### src/rtl/ws2812_rx.sv
// WS2812B one-wire GRB receiver: recovers 24-bit words, LED index and frame ends.
// Define WS2812_RX_GLITCH_EN to drop high pulses shorter than T_MIN_HIGH.
module ws2812_rx #(
    parameter int T_THRESH   = 60,
    parameter int T_MAX_HIGH = 150,
    parameter int T_RESET    = 28000,
    parameter int T_MIN_HIGH = 10
) (
    input  logic        clk,
    input  logic        reset,
    input  logic        din,
    output logic [23:0] grb,
    output logic        grb_valid,
    output logic [7:0]  led_index,
    output logic        frame_done,
    output logic [7:0]  frame_leds,
    output logic        err_long,
    output logic        err_partial
);

`ifdef WS2812_RX_GLITCH_EN
    localparam bit GLITCH_EN = 1'b1;
`else
    localparam bit GLITCH_EN = 1'b0;
`endif

    // Counters hold (cycles - 1) at the decision point, hence the -1 limits.
    localparam logic [15:0] THR_M1  = 16'(T_THRESH - 1);
    localparam logic [15:0] MAXH_M1 = 16'(T_MAX_HIGH - 1);
    localparam logic [15:0] RST_M1  = 16'(T_RESET - 1);
    localparam logic [15:0] MINH_M1 = 16'(T_MIN_HIGH - 1);

    typedef enum logic [1:0] {
        RESYNC,
        IDLE,
        HIGH,
        LOW
    } state_t;

    state_t      state, state_n;
    logic        din_q, din_s;
    logic [15:0] hcnt, hcnt_n, lcnt, lcnt_n;
    logic [15:0] hcnt_inc, lcnt_inc;
    logic [22:0] sr, sr_n;
    logic [4:0]  bitcnt, bitcnt_n;
    logic [7:0]  wordcnt, wordcnt_n;
    logic        got_bit, got_bit_n;
    logic [23:0] grb_n;
    logic [7:0]  led_index_n, frame_leds_n;
    logic        grb_valid_n, frame_done_n, err_long_n, err_partial_n;
    logic        bit_v, glitch;

    assign hcnt_inc = (hcnt == 16'hFFFF) ? hcnt : hcnt + 16'd1;
    assign lcnt_inc = (lcnt == 16'hFFFF) ? lcnt : lcnt + 16'd1;
    assign bit_v    = (hcnt >= THR_M1);
    assign glitch   = GLITCH_EN && (hcnt < MINH_M1);

    always_ff @(posedge clk or posedge reset) begin
        if (reset) begin
            din_q <= 1'b0;
            din_s <= 1'b0;
        end else begin
            din_q <= din;
            din_s <= din_q;
        end
    end

    always_ff @(posedge clk or posedge reset) begin
        if (reset) begin
            state       <= RESYNC;
            hcnt        <= '0;
            lcnt        <= '0;
            sr          <= '0;
            bitcnt      <= '0;
            wordcnt     <= '0;
            got_bit     <= 1'b0;
            grb         <= '0;
            grb_valid   <= 1'b0;
            led_index   <= '0;
            frame_done  <= 1'b0;
            frame_leds  <= '0;
            err_long    <= 1'b0;
            err_partial <= 1'b0;
        end else begin
            state       <= state_n;
            hcnt        <= hcnt_n;
            lcnt        <= lcnt_n;
            sr          <= sr_n;
            bitcnt      <= bitcnt_n;
            wordcnt     <= wordcnt_n;
            got_bit     <= got_bit_n;
            grb         <= grb_n;
            grb_valid   <= grb_valid_n;
            led_index   <= led_index_n;
            frame_done  <= frame_done_n;
            frame_leds  <= frame_leds_n;
            err_long    <= err_long_n;
            err_partial <= err_partial_n;
        end
    end

    always_comb begin
        state_n       = state;
        hcnt_n        = hcnt;
        lcnt_n        = lcnt;
        sr_n          = sr;
        bitcnt_n      = bitcnt;
        wordcnt_n     = wordcnt;
        got_bit_n     = got_bit;
        grb_n         = grb;
        led_index_n   = led_index;
        frame_leds_n  = frame_leds;
        grb_valid_n   = 1'b0;
        frame_done_n  = 1'b0;
        err_long_n    = 1'b0;
        err_partial_n = 1'b0;
        unique case (state)
            RESYNC: begin
                if (din_s) begin
                    lcnt_n = '0;
                end else if (lcnt >= RST_M1) begin
                    lcnt_n  = '0;
                    state_n = IDLE;
                end else begin
                    lcnt_n = lcnt_inc;
                end
            end
            IDLE: begin
                if (din_s) begin
                    hcnt_n  = '0;
                    state_n = HIGH;
                end
            end
            HIGH: begin
                if (din_s) begin
                    if (hcnt >= MAXH_M1) begin
                        err_long_n = 1'b1;
                        sr_n       = '0;
                        bitcnt_n   = '0;
                        wordcnt_n  = '0;
                        got_bit_n  = 1'b0;
                        lcnt_n     = '0;
                        state_n    = RESYNC;
                    end else begin
                        hcnt_n = hcnt_inc;
                    end
                end else if (glitch) begin
                    // lcnt kept so the low time spans the glitch
                    state_n = LOW;
                end else begin
                    sr_n      = {sr[21:0], bit_v};
                    got_bit_n = 1'b1;
                    lcnt_n    = '0;
                    state_n   = LOW;
                    if (bitcnt == 5'd23) begin
                        grb_n       = {sr, bit_v};
                        grb_valid_n = 1'b1;
                        led_index_n = wordcnt;
                        wordcnt_n   = wordcnt + 8'd1;
                        bitcnt_n    = '0;
                    end else begin
                        bitcnt_n = bitcnt + 5'd1;
                    end
                end
            end
            LOW: begin
                if (din_s) begin
                    hcnt_n  = '0;
                    state_n = HIGH;
                end else if (lcnt >= RST_M1) begin
                    state_n = IDLE;
                    lcnt_n  = '0;
                    if (got_bit) begin
                        frame_done_n  = 1'b1;
                        frame_leds_n  = wordcnt;
                        err_partial_n = (bitcnt != 5'd0);
                        wordcnt_n     = '0;
                        bitcnt_n      = '0;
                        sr_n          = '0;
                        got_bit_n     = 1'b0;
                    end
                end else begin
                    lcnt_n = lcnt_inc;
                end
            end
            default: state_n = RESYNC;
        endcase
    end

endmodule

### config.mk
export PLATFORM = asap7
export DESIGN_NAME = ws2812_rx
export DESIGN_NICKNAME = d
export VERILOG_FILES = /design/src/rtl/ws2812_rx.sv
export SDC_FILE = /design/constraint.sdc
export NUM_CORES = 1
export LEC_CHECK = 0
export BUFFER_PORTS_ARGS = -buffer_cell BUFx2_ASAP7_75t_R
export CAP_MARGIN = 20
export CELL_PAD_IN_SITES_DETAIL_PLACEMENT = 2
export CELL_PAD_IN_SITES_GLOBAL_PLACEMENT = 2
export CORE_UTILIZATION = 42
export CORNER = TC
export CTS_CLUSTER_SIZE = 10
export DETAILED_ROUTE_END_ITERATION = 8
export HOLD_SLACK_MARGIN = 15.0
export MAX_ROUTING_LAYER = M5
export PLACE_DENSITY_LB_ADDON = 0.12
export SLEW_MARGIN = 20
export SYNTH_ARGS = -nofsm -noshare
export SYNTH_HDL_FRONTEND = slang
export SYNTH_SLANG_ARGS = --single-unit
### constraint.sdc
# times in ps, capacitances in fF
create_clock -name clk -period 500 [get_ports clk]
set_clock_uncertainty 15 [all_clocks]
set_input_delay 100 -clock clk [delete_from_list [all_inputs] [get_ports clk]]
set_output_delay 100 -clock clk [all_outputs]
set_load 1 [all_outputs]
# After elaboration in Yosys (flattened, before gate mapping)
# Cells that the tools add are included.
[classes] add_sub_neg=4 n_lt_le_gt_ge=3 eq_ne=17 mux=58 bitwise_logic=1 n_reduce_logical=14
[ops] op="16-bit two-way mux" n=10
[ops] op="23-bit two-way mux" n=5
[ops] op="8-bit two-way mux" n=6
[ops] op="16-bit one-hot mux with 3 select lines" n=1
[ops] op="23-bit one-hot mux with 2 select lines" n=1
[ops] op="16-bit by 1-bit adder with 16-bit output (second input constant)" n=2
[ops] op="16-bit == test (second input constant)" n=2
[ops] op="16-bit one-hot mux with 2 select lines" n=1
[ops] op="5-bit two-way mux" n=6
[ops] op="1-bit two-way mux" n=18
[ops] op="16-bit by 15-bit >= comparator with 1-bit output (second input constant)" n=1
[ops] op="16-bit by 6-bit >= comparator with 1-bit output (second input constant)" n=1
[ops] op="16-bit by 8-bit >= comparator with 1-bit output (second input constant)" n=1
[ops] op="2-bit != test (second input constant)" n=8
[ops] op="8-bit one-hot mux with 2 select lines" n=1
[ops] op="2-bit two-way mux" n=6
[ops] op="5-bit one-hot mux with 2 select lines" n=1
[ops] op="5-bit AND reduction" n=2
[ops] op="3-bit AND reduction" n=3
[ops] op="8-bit by 1-bit adder with 8-bit output (second input constant)" n=1
[ops] op="2-bit one-hot mux with 4 select lines" n=1
[ops] op="4-bit AND reduction" n=2
[ops] op="3-bit != test (second input constant)" n=2
[ops] op="6-bit AND reduction" n=1
[ops] op="12 further kinds" n=14
[totals] ff_bits=117 inputBits=3 output_inout_bits=44 elab_cells=113

# Longest topological paths before layout
# Gate-level depths: netlist of run 1.
[logic_depth] ltp_word=5 mapped_depth=8 depth_no_buf=6

# Worst setup path after synthesis of run 1
# OpenSTA, ideal clock, no wires.
[synth_path] path_type="reg2reg" start="register lcnt[3]" end="register lcnt[0]" setup_ps=8.5 arrival_ps=325.9 t_required_ps=476.5 setup_slack_ps=150.6 stages_incl_launch_ff=8 path_buffers=2 period_less_slack_ps=349.4 cell_sequence="DFFASRHQNx1 -> OR5x1 -> BUFx6f -> OA211x2 -> OA211x2 -> OR4x1 -> BUFx6f -> OA211x2"
[synth_via] elab_chain_cells=5 word_cells_on_any_way=7 cone_classes="1 x order compare; 1 x eq/ne; 5 x mux"
[synth_rtl] item="start, declared" line="42" rtl="logic [15:0] hcnt, hcnt_n, lcnt, lcnt_n;"
[synth_rtl] item="start signal, assigned" line="87" rtl="lcnt <= lcnt_n;"
[synth_rtl] item="parallel branches: the longest is 2 deep, another holds 16-bit by 15-bit >= comparator with 1-bit output"
[synth_rtl] item="16-bit two-way mux (*)" line="121, 170"
[synth_rtl] item="16-bit two-way mux, on equally long branches" line="167, 119"
[synth_rtl] item="16-bit one-hot mux with 3 select lines (*)" line="117" rtl="unique case (state)"
# Every way passes the cells marked *. The select of a mux whose other input is x is not followed.
# A chain may end at the register's enable or synchronous reset.

# Final worst setup path of run 1
[layout_path] start="register bitcnt[0]" end="register grb[11]"
[layout_via] elab_chain_cells=2
[layout_rtl] item="start, declared" line="45" rtl="logic [4:0] bitcnt, bitcnt_n;"
[layout_rtl] item="start signal, assigned" line="89" rtl="bitcnt <= bitcnt_n;"
[layout_rtl] item="5-bit == test" line="155" rtl="if (bitcnt == 5'd23) begin"
[layout_rtl] item="3-bit AND reduction (no line)"
[layout_rtl] item="end signal, assigned" line="92" rtl="grb <= grb_n;"
[layout_rtl] item="end, declared" line="12" rtl="output logic [23:0] grb,"
# Every way passes these cells.

==> out/metrics.csv, run 1 <==
metric,value,unit
dieArea,256,µm²
end_kind,flip-flop,
r2r_end,grb[11]$_DFFE_PP0P_,
max_freq,2430,MHz
grt_pass1_vias,5326,
die_height,16.0,µm
drt_pass1_iterations,4,
start_kind,flip-flop,
ant_nets,0,
yosys.cell_types.count,30,
hold_path.class,in -> async,
p_leak,75.1,nW
highest_layer,M5,
clock-root-buffer,BUFx4,
cpPeakStageDelay,82,ps
cts_setup_buffers,0,
crit_arrival,458,ps
crit_path_top_delay_cell,DFFASRHQNx1,
grt_max_degree,71,
fin_util,0.508,
yosysWarnings,1,
cpMostUsedCell,OR3x1,
drt-total-wl,1650,µm
gp_congestion,0.575,
required,548,ps
path_cells,OR3x1 -> OR3x1 -> OR2x2 -> INVx2 -> BUFx6f -> OA21x2,
worst_slew_pin_slew,192,ps
p_sw,0.000145,W
yosysSeqAreaShare,0.534,
cts_resized,0,
dr_wl_m4,68,µm
io_pins,47,
via_per_inst,6.74,
cts_max_level,4,
path_class,reg -> reg,
relSlewSlack,0.400,
core_area,192,µm²
clock_path_buffers,2,
cts_buffers,17,
vdd_drop_max,1940,µV
nets,696,
vias,5445,
r2r-start,bitcnt[0]$_DFFE_PP0P_,
worst_slack,89.2,ps
power_frac_clock,0.639,
drv_slew,0,
finalCritPeriodShare,0.822,
insertion_delay,84,ps
drtIter0Drc,152,
syn_to_final_growth,18.3,%
wl_m2,667,µm
port_buffers,46,
hold_viol,0,
rsz0062_at_grt,no,
synth_ff_type,DFFASRHQNx1,
reg2reg_depth,6,
dp_hpwl,1150,µm
syn_inst,534,
power_frac_seq,0.326,
synth-seq-cells,116,
fin_tns_setup,0,ps
synthArstFlopShare,1.00,
fin_cells,808,
powerDensity,4770,nW/µm²
cp_max_fo,28,
start_util,0.429,
cts_hold_buf,1,
switching_share,0.313,
rows,51,
combPwrFrac,0.035,
grt_use_total,0.105,
cap_violations,0,
place_area,92.1,µm²
setup_viol,0,
grt_pass1_wl,2730,µm
clkTransAtPathRegs,15,ps
design_area,97.4,µm²
ff_latch_area,44.0,µm²
die_w,16.0,µm
antenna_cells,0,
wl_per_cell,2.05,µm
syn_avg_cell_area,0.154,µm²
internal_power,0.000319,W
n_fill_cell,1240,
period_minus_slack,411,ps
wl_m3,882,µm
dp_worst_setup_slack,96.2,ps
cts_tree,built,
route.detailed.drc,0,
status,"finished, final reports clean",
multi_input_area,32.7,µm²
dp_cells,774,
clock_sinks,116,
final_layout_size_suffix_gt1_frac,0.261,
netlist_area,82.4,µm²
grt_overflow_total,0,
r2r_slack,89,ps
## worst max-delay path: cells and delay by family, from the launching register on
family | cells | cell delay [ps]
AOI/OAI and AO/OA | 1 | 30
DFF | 1 | 82
and+or+nand+nor | 3 | 165
buffers and inverters | 2 | 86
## synthesized netlist by cell type (3+ instances only)
| cell type | n | area, µm² |
|---|---|---|
| OAI22x1 | 23 | 3.35 |
| OR5x1 | 5 | 0.583 |
| OR3x1 | 45 | 3.94 |
| AND3x1 | 12 | 1.05 |
| OAI21x1 | 29 | 3.38 |
| BUFx2 | 26 | 1.90 |
| AO21x1 | 14 | 1.22 |
| OR2x2 | 10 | 0.875 |
| AND5x1 | 4 | 0.467 |
| AOI21x1 | 5 | 0.583 |
| AND4x1 | 3 | 0.306 |
| INVx1 | 73 | 3.19 |
| DFFASRHQNx1 | 116 | 44.0 |
| AND2x2 | 11 | 0.962 |
| NOR3x1 | 3 | 0.481 |
| NAND2x1 | 35 | 3.06 |
| NOR2x1 | 14 | 1.22 |
| OR4x1 | 21 | 2.14 |
| XNOR2x2 | 3 | 0.481 |
| OA21x2 | 55 | 5.61 |
| OA211x2 | 11 | 1.28 |
| BUFx3 | 3 | 0.262 |
## state kept, by name (all words and copies together), names as in the netlist
signal	cells
bitcnt	5
din_q	1
din_s	1
err_long	1
err_partial	1
frame_done	1
frame_leds	8
got_bit	1
grb	24
grb_valid	1
hcnt	16
lcnt	15
led_index	8
sr	23
state	2
wordcnt	8
## layer usage
| metal | GRT usage | vias up |
|---|---|---|
| M2 | 0.184 | 3189 |
| M6 | - | 0 |
| M3 | 0.168 | 174 |
| M1 | - | 2038 |
| M4 | 0.0204 | 44 |
| M5 | 0.0204 | 0 |
| M7 | - | - |
## metrics by stage
step,total power (W),hold WS (ps)
after detailed placement,0.000171,35.6
after floorplan,0.000169,31.6
after CTS,0.000468,17.8
after global placement,0.000171,32.9
final,0.000465,26.6
after global routing,0.000480,25.6
## layout by cell type, fill, tap and decap left out, types with 6 or more instances in the layout
cell and n:
OAI21x1 29, BUFx2 48, AND2x2 11, BUFx10 16
DFFASRHQNx1 116, OR2x2 10, OR4x1 21, OR3x1 45
OA21x2 55, OAI22x1 23, NAND2x1 35, OA211x2 11
BUFx3 6, AO21x1 14, TIEHIx1 116, INVx1 71
NOR2x1 14, AND3x1 12
## power groups by stage
stage,combinational (W),clock [W],sequential (W)
global route,0.0000177,0.000310,0.000152
detailed placement,0.0000157,0,0.000155
global placement,0.0000156,0,0.000155
CTS,0.0000159,0.000301,0.000152
finish,0.0000162,0.000297,0.000152
floorplan,0.0000142,0,0.000155
## worst max-delay path by stage
stage | startpoint | end | slack, ps
final | bitcnt[0]$_DFFE_PP0P_ | grb[11]$_DFFE_PP0P_ | 89
after global routing | bitcnt[0]$_DFFE_PP0P_ | grb[11]$_DFFE_PP0P_ | 75
after CTS | bitcnt[0]$_DFFE_PP0P_ | grb[12]$_DFFE_PP0P_ | 92
after detailed placement | bitcnt[0]$_DFFE_PP0P_ | grb[11]$_DFFE_PP0P_ | 96
after global placement | din_s$_DFF_PP0_ | wordcnt[7]$_DFFE_PP0P_ | 103
after floorplan | reset | bitcnt[0]$_DFFE_PP0P_ | 74
## logic make-up (layout without fill, tap and decap cells)
kind of cell | after synthesis | in the layout | share of synthesized area
other | 1 | 116 | 0.000531
flip-flops | 116 | 116 | 0.534
buffers and inverters | 104 | 161 | 0.0685
XOR/XNOR | 3 | 3 | 0.00584
AND/OR/NAND/NOR | 165 | 165 | 0.187
AO/OA/AOI/OAI | 145 | 145 | 0.204
## cell type report
cell class	instances	share of cell area
Clock buffer	19	0.0382
Clock inverter	13	0.0147
Inverter	73	0.0332
Multi-Input combinational cell	313	0.336
Sequential cell	116	0.451
Tap cell	102	0.0305
Tie cell	116	0.0521
Timing Repair Buffer	56	0.0443
Note: power is estimated with default switching activity, not from simulation.
==> run 2: changes to the inputs <==
==> constraint.sdc (replaced) <==
# times in ps, capacitances in fF
create_clock -name clk -period 394 [get_ports clk]
set_clock_uncertainty 15 [all_clocks]
set_input_delay 78.8 -clock clk [delete_from_list [all_inputs] [get_ports clk]]
set_output_delay 78.8 -clock clk [all_outputs]
set_load 1 [all_outputs]
==> run 2 against run 1 <==
- count of clock-buffer cells in the layout rose by 4
- combinational power up 39%
- sequential power grew 26%
- total power is 31% higher
- final cell count rose by 1.4%
- sequential share of layout area is 0.47 points lower
- utilization rose by 0.54 points
- clock power up 33%
- worst hold slack worse by 2.0 ps
- flip-flop and latch count stayed put
- first-iteration DRC count shrank 23%
- global-route usage increased by 0.23 points
==> out/metrics.csv, run 2 (same netlist as run 1, synthesis figures left out) <==
metric,value,unit
status,"finished, final reports clean",
cts_buffers,17,
dp_hpwl,1180,µm
p_leak,77.3,nW
path_class,reg -> reg,
max_freq,2700,MHz
io_pins,47,
end_kind,flip-flop,
grt_use_total,0.107,
cts_setup_buffers,0,
cp_max_fo,15,
syn_to_final_growth,19.5,%
final_layout_size_suffix_gt1_frac,0.272,
powerDensity,6180,nW/µm²
crit_arrival,429,ps
reg2reg_depth,5,
relSlewSlack,0.492,
drt-total-wl,1700,µm
cts_max_level,4,
period_minus_slack,370,ps
antenna_cells,0,
final_cell_mix,"116 x DFFASRHQNx1, 116 x TIEHIx1, 71 x INVx1, 55 x OA21x2, 51 x BUFx2",
nets,707,
clock_path_buffers,2,
cap_violations,0,
port_buffers,46,
gp_congestion,0.567,
dieArea,256,µm²
finalCritPeriodShare,0.938,
largestRegisters,"grb (24), sr (23), hcnt (16)",
vdd_drop_max,2510,µV
setup_viol,0,
route.detailed.drc,0,
required,453,ps
cts_resized,0,
cts_tree,built,
die_w,16.0,µm
grt_pass1_wl,2790,µm
fin_util,0.513,
core_area,192,µm²
wl_per_cell,2.08,µm
drtIter0Drc,117,
drt_pass1_iterations,4,
regMostFlops,grb,
hold_path.class,in -> async,
worst_slew_pin_slew,162,ps
clkTransAtPathRegs,15,ps
r2r_end,lcnt[1]$_DFFE_PP0P_,
fin_tns_setup,0,ps
die_height,16.0,µm
grt_max_degree,51,
hold_viol,0,
largest_register_ffs,24,
start_kind,flip-flop,
vias,5530,
crit_start,lcnt[11]$_DFFE_PP0P_,
r2r-start,lcnt[11]$_DFFE_PP0P_,
start_util,0.429,
n_fill_cell,1244,
clock-root-buffer,BUFx4,
clock_sinks,116,
cp-endpoint,lcnt[1]$_DFFE_PP0P_,
grt_pass1_vias,5585,
rows,51,
ant_nets,0,
drv_slew,0,
via_per_inst,6.75,
r2r_slack,24,ps
grt_overflow_total,0,
insertion_delay,83,ps
rsz0062_at_grt,no,
==> run 2: final cells by class <==
type | count | area (µm²) | area share
Sequential cell | 116 | 44.0 | 0.447
Tie cell | 116 | 5.07 | 0.0515
Clock inverter | 9 | 0.816 | 0.00829
Tap cell | 102 | 2.97 | 0.0302
Inverter | 73 | 3.24 | 0.0329
Clock buffer | 23 | 4.37 | 0.0444
Timing Repair Buffer | 67 | 5.31 | 0.0539
Multi-Input combinational cell | 313 | 32.7 | 0.332
==> run 2: report_power, final <==
group          internal [W]  switching [W]
clock              0.000237       0.000157
combinational    0.00000401      0.0000184
sequential         0.000191     0.00000126
total              0.000432       0.000176
==> run 2: worst min-delay path by stage <==
stage	startpoint	end	slack, ps
6_report	reset	hcnt[12]$_DFFE_PP0P_	25
5_1_grt	reset	hcnt[14]$_DFFE_PP0P_	23
4_1_cts	reset	hcnt[12]$_DFFE_PP0P_	26
3_5_place_dp	din_q$_DFF_PP0_	din_s$_DFF_PP0_	36
3_3_place_gp	din_q$_DFF_PP0_	din_s$_DFF_PP0_	32
2_1_floorplan	din_q$_DFF_PP0_	din_s$_DFF_PP0_	32
==> run 2: through the flow <==
stage / hold WS [ps] / instance area, µm² / setup slack, ps / instances / power [W]
6_report: 24.6 / 98.5 / 24.3 / 819 / 0.000609
5_1_grt: 23.0 / 98.5 / 13.8 / 819 / 0.000626
3_3_place_gp: 32.3 / 93.0 / 34.5 / 783 / 0.000218
2_1_floorplan: 31.6 / 87.4 / 44.6 / 649 / 0.000215
4_1_cts: 26.2 / 98.5 / 25.8 / 819 / 0.000612
3_5_place_dp: 36.2 / 93.0 / 31.0 / 783 / 0.000218
==> run 2: repair_timing <==
item / 4_1_cts / 5_1_grt
hold endpoints to repair: 15 / 0
hold buffers: 4 / 0
setup endpoints to repair: 0 / 0
==> run 2: critical path: stages (launching register included) <==
cell and delay (ps):
DFFASRHQNx1 82, OR3x1 44, OR4x1 46, OA211x2 35, OR4x1 74, OA211x2 62
==> run 2: per-layer routing <==
metal / up-vias / routed length (µm) / share of wire / track usage
M2: 3248 / 689 / 0.41 / 0.185
M7: - / 0 / 0 / -
M1: 2060 / - / - / -
M4: 45 / 71 / 0.042 / 0.0194
M5: 0 / 39 / 0.023 / 0.0229
M3: 177 / 899 / 0.53 / 0.175
M6: 0 / 0 / 0 / -
==> run 3: changes to the inputs <==
--- a/config.mk
+++ b/config.mk
@@ -7,7 +7,7 @@
 export LEC_CHECK = 0
 export BUFFER_PORTS_ARGS = -buffer_cell BUFx2_ASAP7_75t_R
 export CAP_MARGIN = 20
-export CELL_PAD_IN_SITES_DETAIL_PLACEMENT = 2
+export CELL_PAD_IN_SITES_DETAIL_PLACEMENT = 0
 export CELL_PAD_IN_SITES_GLOBAL_PLACEMENT = 2
 export CORE_UTILIZATION = 42
 export CORNER = TC
@@ -20,3 +20,4 @@
 export SYNTH_ARGS = -nofsm -noshare
 export SYNTH_HDL_FRONTEND = slang
 export SYNTH_SLANG_ARGS = --single-unit
+export TNS_END_PERCENT = 5
==> run 3 against run 2 <==
- first-iteration DRC count is 15% lower
- sequential power hardly changed
- via count is 1.4% lower
- critical endpoint is now lcnt[12]$_DFFE_PP0P_
- global-route usage is 1.5 points lower
- critical path depth stayed put
- highest routed layer unchanged
- non-clock buffer count stayed put
- largest power group unchanged
- utilization hardly changed
- worst hold slack worse by 0.40 ps
==> out/metrics.csv, run 3 (same netlist as run 1, synthesis figures left out) <==
metric,value,unit
setup_viol,0,
vdd_drop_max,2530,µV
port_buffers,46,
vias,5454,
gp_congestion,0.567,
final_layout_size_suffix_gt1_frac,0.271,
insertion_delay,83,ps
drt_pass1_iterations,3,
hold_path.class,in -> async,
via_per_inst,6.67,
drv_slew,0,
route.detailed.drc,0,
cts_setup_buffers,0,
dp_hpwl,1000,µm
clkTransAtPathRegs,15,ps
nets,707,
crit_path_top_delay_cell,DFFASRHQNx1,
grt_pass1_wl,2410,µm
dieArea,256,µm²
cp_top_family,simple AND/OR/NAND/NOR gates,
cap_violations,0,
clock_sinks,116,
cts_resized,0,
drtIter0Drc,99,
clock-root-buffer,BUFx4,
rsz0062_at_grt,no,
hold_viol,0,
drt-total-wl,1480,µm
critPathBufInv,0,
relSlewSlack,0.475,
powerDensity,6150,nW/µm²
ant_nets,0,
rows,51,
regMostFlops,grb,
max_freq,2710,MHz
final_cell_mix,"116 x DFFASRHQNx1, 116 x TIEHIx1, 71 x INVx1, 55 x OA21x2, 50 x BUFx2",
n_fill_cell,1075,
fin_tns_setup,0,ps
antenna_cells,0,
period_minus_slack,369,ps
p_leak,77.3,nW
io_pins,47,
cts_tree,built,
core_area,192,µm²
r2r_slack,25,ps
cts_max_level,4,
grt_pass1_vias,5005,
required,453,ps
cp_max_fo,15,
largest_register_ffs,24,
start_kind,flip-flop,
path_cells,OR3x1 -> OR4x1 -> OA211x2 -> OR4x1 -> OA211x2,
grt_max_degree,51,
largestRegisters,"grb (24), sr (23), hcnt (16)",
cpPeakStageDelay,81,ps
status,"finished, final reports clean",
end_kind,flip-flop,
clock_path_buffers,2,
worst_slew_pin_slew,168,ps
die_height,16.0,µm
crit_arrival,428,ps
power.total,0.000605,W
finalCritPeriodShare,0.936,
path_class,reg -> reg,
start_util,0.429,
syn_to_final_growth,19.5,%
die_w,16.0,µm
cts_buffers,17,
grt_use_total,0.0925,
grt_overflow_total,0,
wl_per_cell,1.81,µm
==> run 3: cell types whose count changed in the layout (fill, tap and decap cells not counted) <==
cell	previous run	this run
BUFx10	19	20
BUFx2	51	50
BUFx8	3	2
==> run 3: layer usage <==
metal	up-vias	wire, µm	global-route usage
M7	-	0	-
M6	0	0	-
M5	0	38	0.0212
M4	42	84	0.0218
M3	195	721	0.137
M2	3158	632	0.170
M1	2059	-	-
==> run 3: area by class of cell <==
class,count,area (µm²),share of cell area
flip-flops and latches,116,44.0,0.447
multi-input cells,313,32.7,0.332
repair buffers,67,5.31,0.0539
tie cells,116,5.07,0.0516
clock buffers,22,4.33,0.0440
inverters,73,3.24,0.0329
well taps,102,2.97,0.0302
clock inverters,9,0.816,0.00830
==> run 3: report_power, final <==
group | leakage (nW) | switching, W | internal (W)
logic | 53.5 | 0.0000181 | 0.00000400
registers | 16.4 | 0.00000123 | 0.000191
clock network | 7.40 | 0.000154 | 0.000237
total | 77.3 | 0.000173 | 0.000432
==> run 3: path summary, 6_finish.rpt <==
| path | cells after the start | startpoint | endpoint |
|---|---|---|---|
| max in group asynchronous | 4 | reset | led_index[5]$_DFFE_PP0P_ |
| min in group clk | 1 | din_q$_DFF_PP0_ | din_s$_DFF_PP0_ |
| max reg2reg | 5 | lcnt[11]$_DFFE_PP0P_ | lcnt[12]$_DFFE_PP0P_ |
| min reg2reg | 1 | din_q$_DFF_PP0_ | din_s$_DFF_PP0_ |
| min | 3 | reset | hcnt[8]$_DFFE_PP0P_ |
| max | 5 | lcnt[11]$_DFFE_PP0P_ | lcnt[12]$_DFFE_PP0P_ |
==> run 3: tightest hold or removal path, cell delays in order <==
cell and delay, ps:
BUFx2 15, BUFx2 19, INVx3 48
==> run 3: stage by stage <==
stage	instances	util	hold WS (ps)	area, µm²	worst slack [ps]
2_1_floorplan	649	-	31.6	87.4	44.6
3_3_place_gp	783	0.485	32.3	93.0	34.5
3_5_place_dp	783	0.485	33.6	93.0	32.5
4_1_cts	818	0.513	26.4	98.4	26.1
5_1_grt	818	0.513	23.7	98.4	16.1
6_report	818	0.513	24.2	98.4	25.3
==> run 3: what timing repair did <==
action,CTS,global route
hold endpoints to repair,16,0
setup endpoints to repair,0,0
hold buffers,4,0
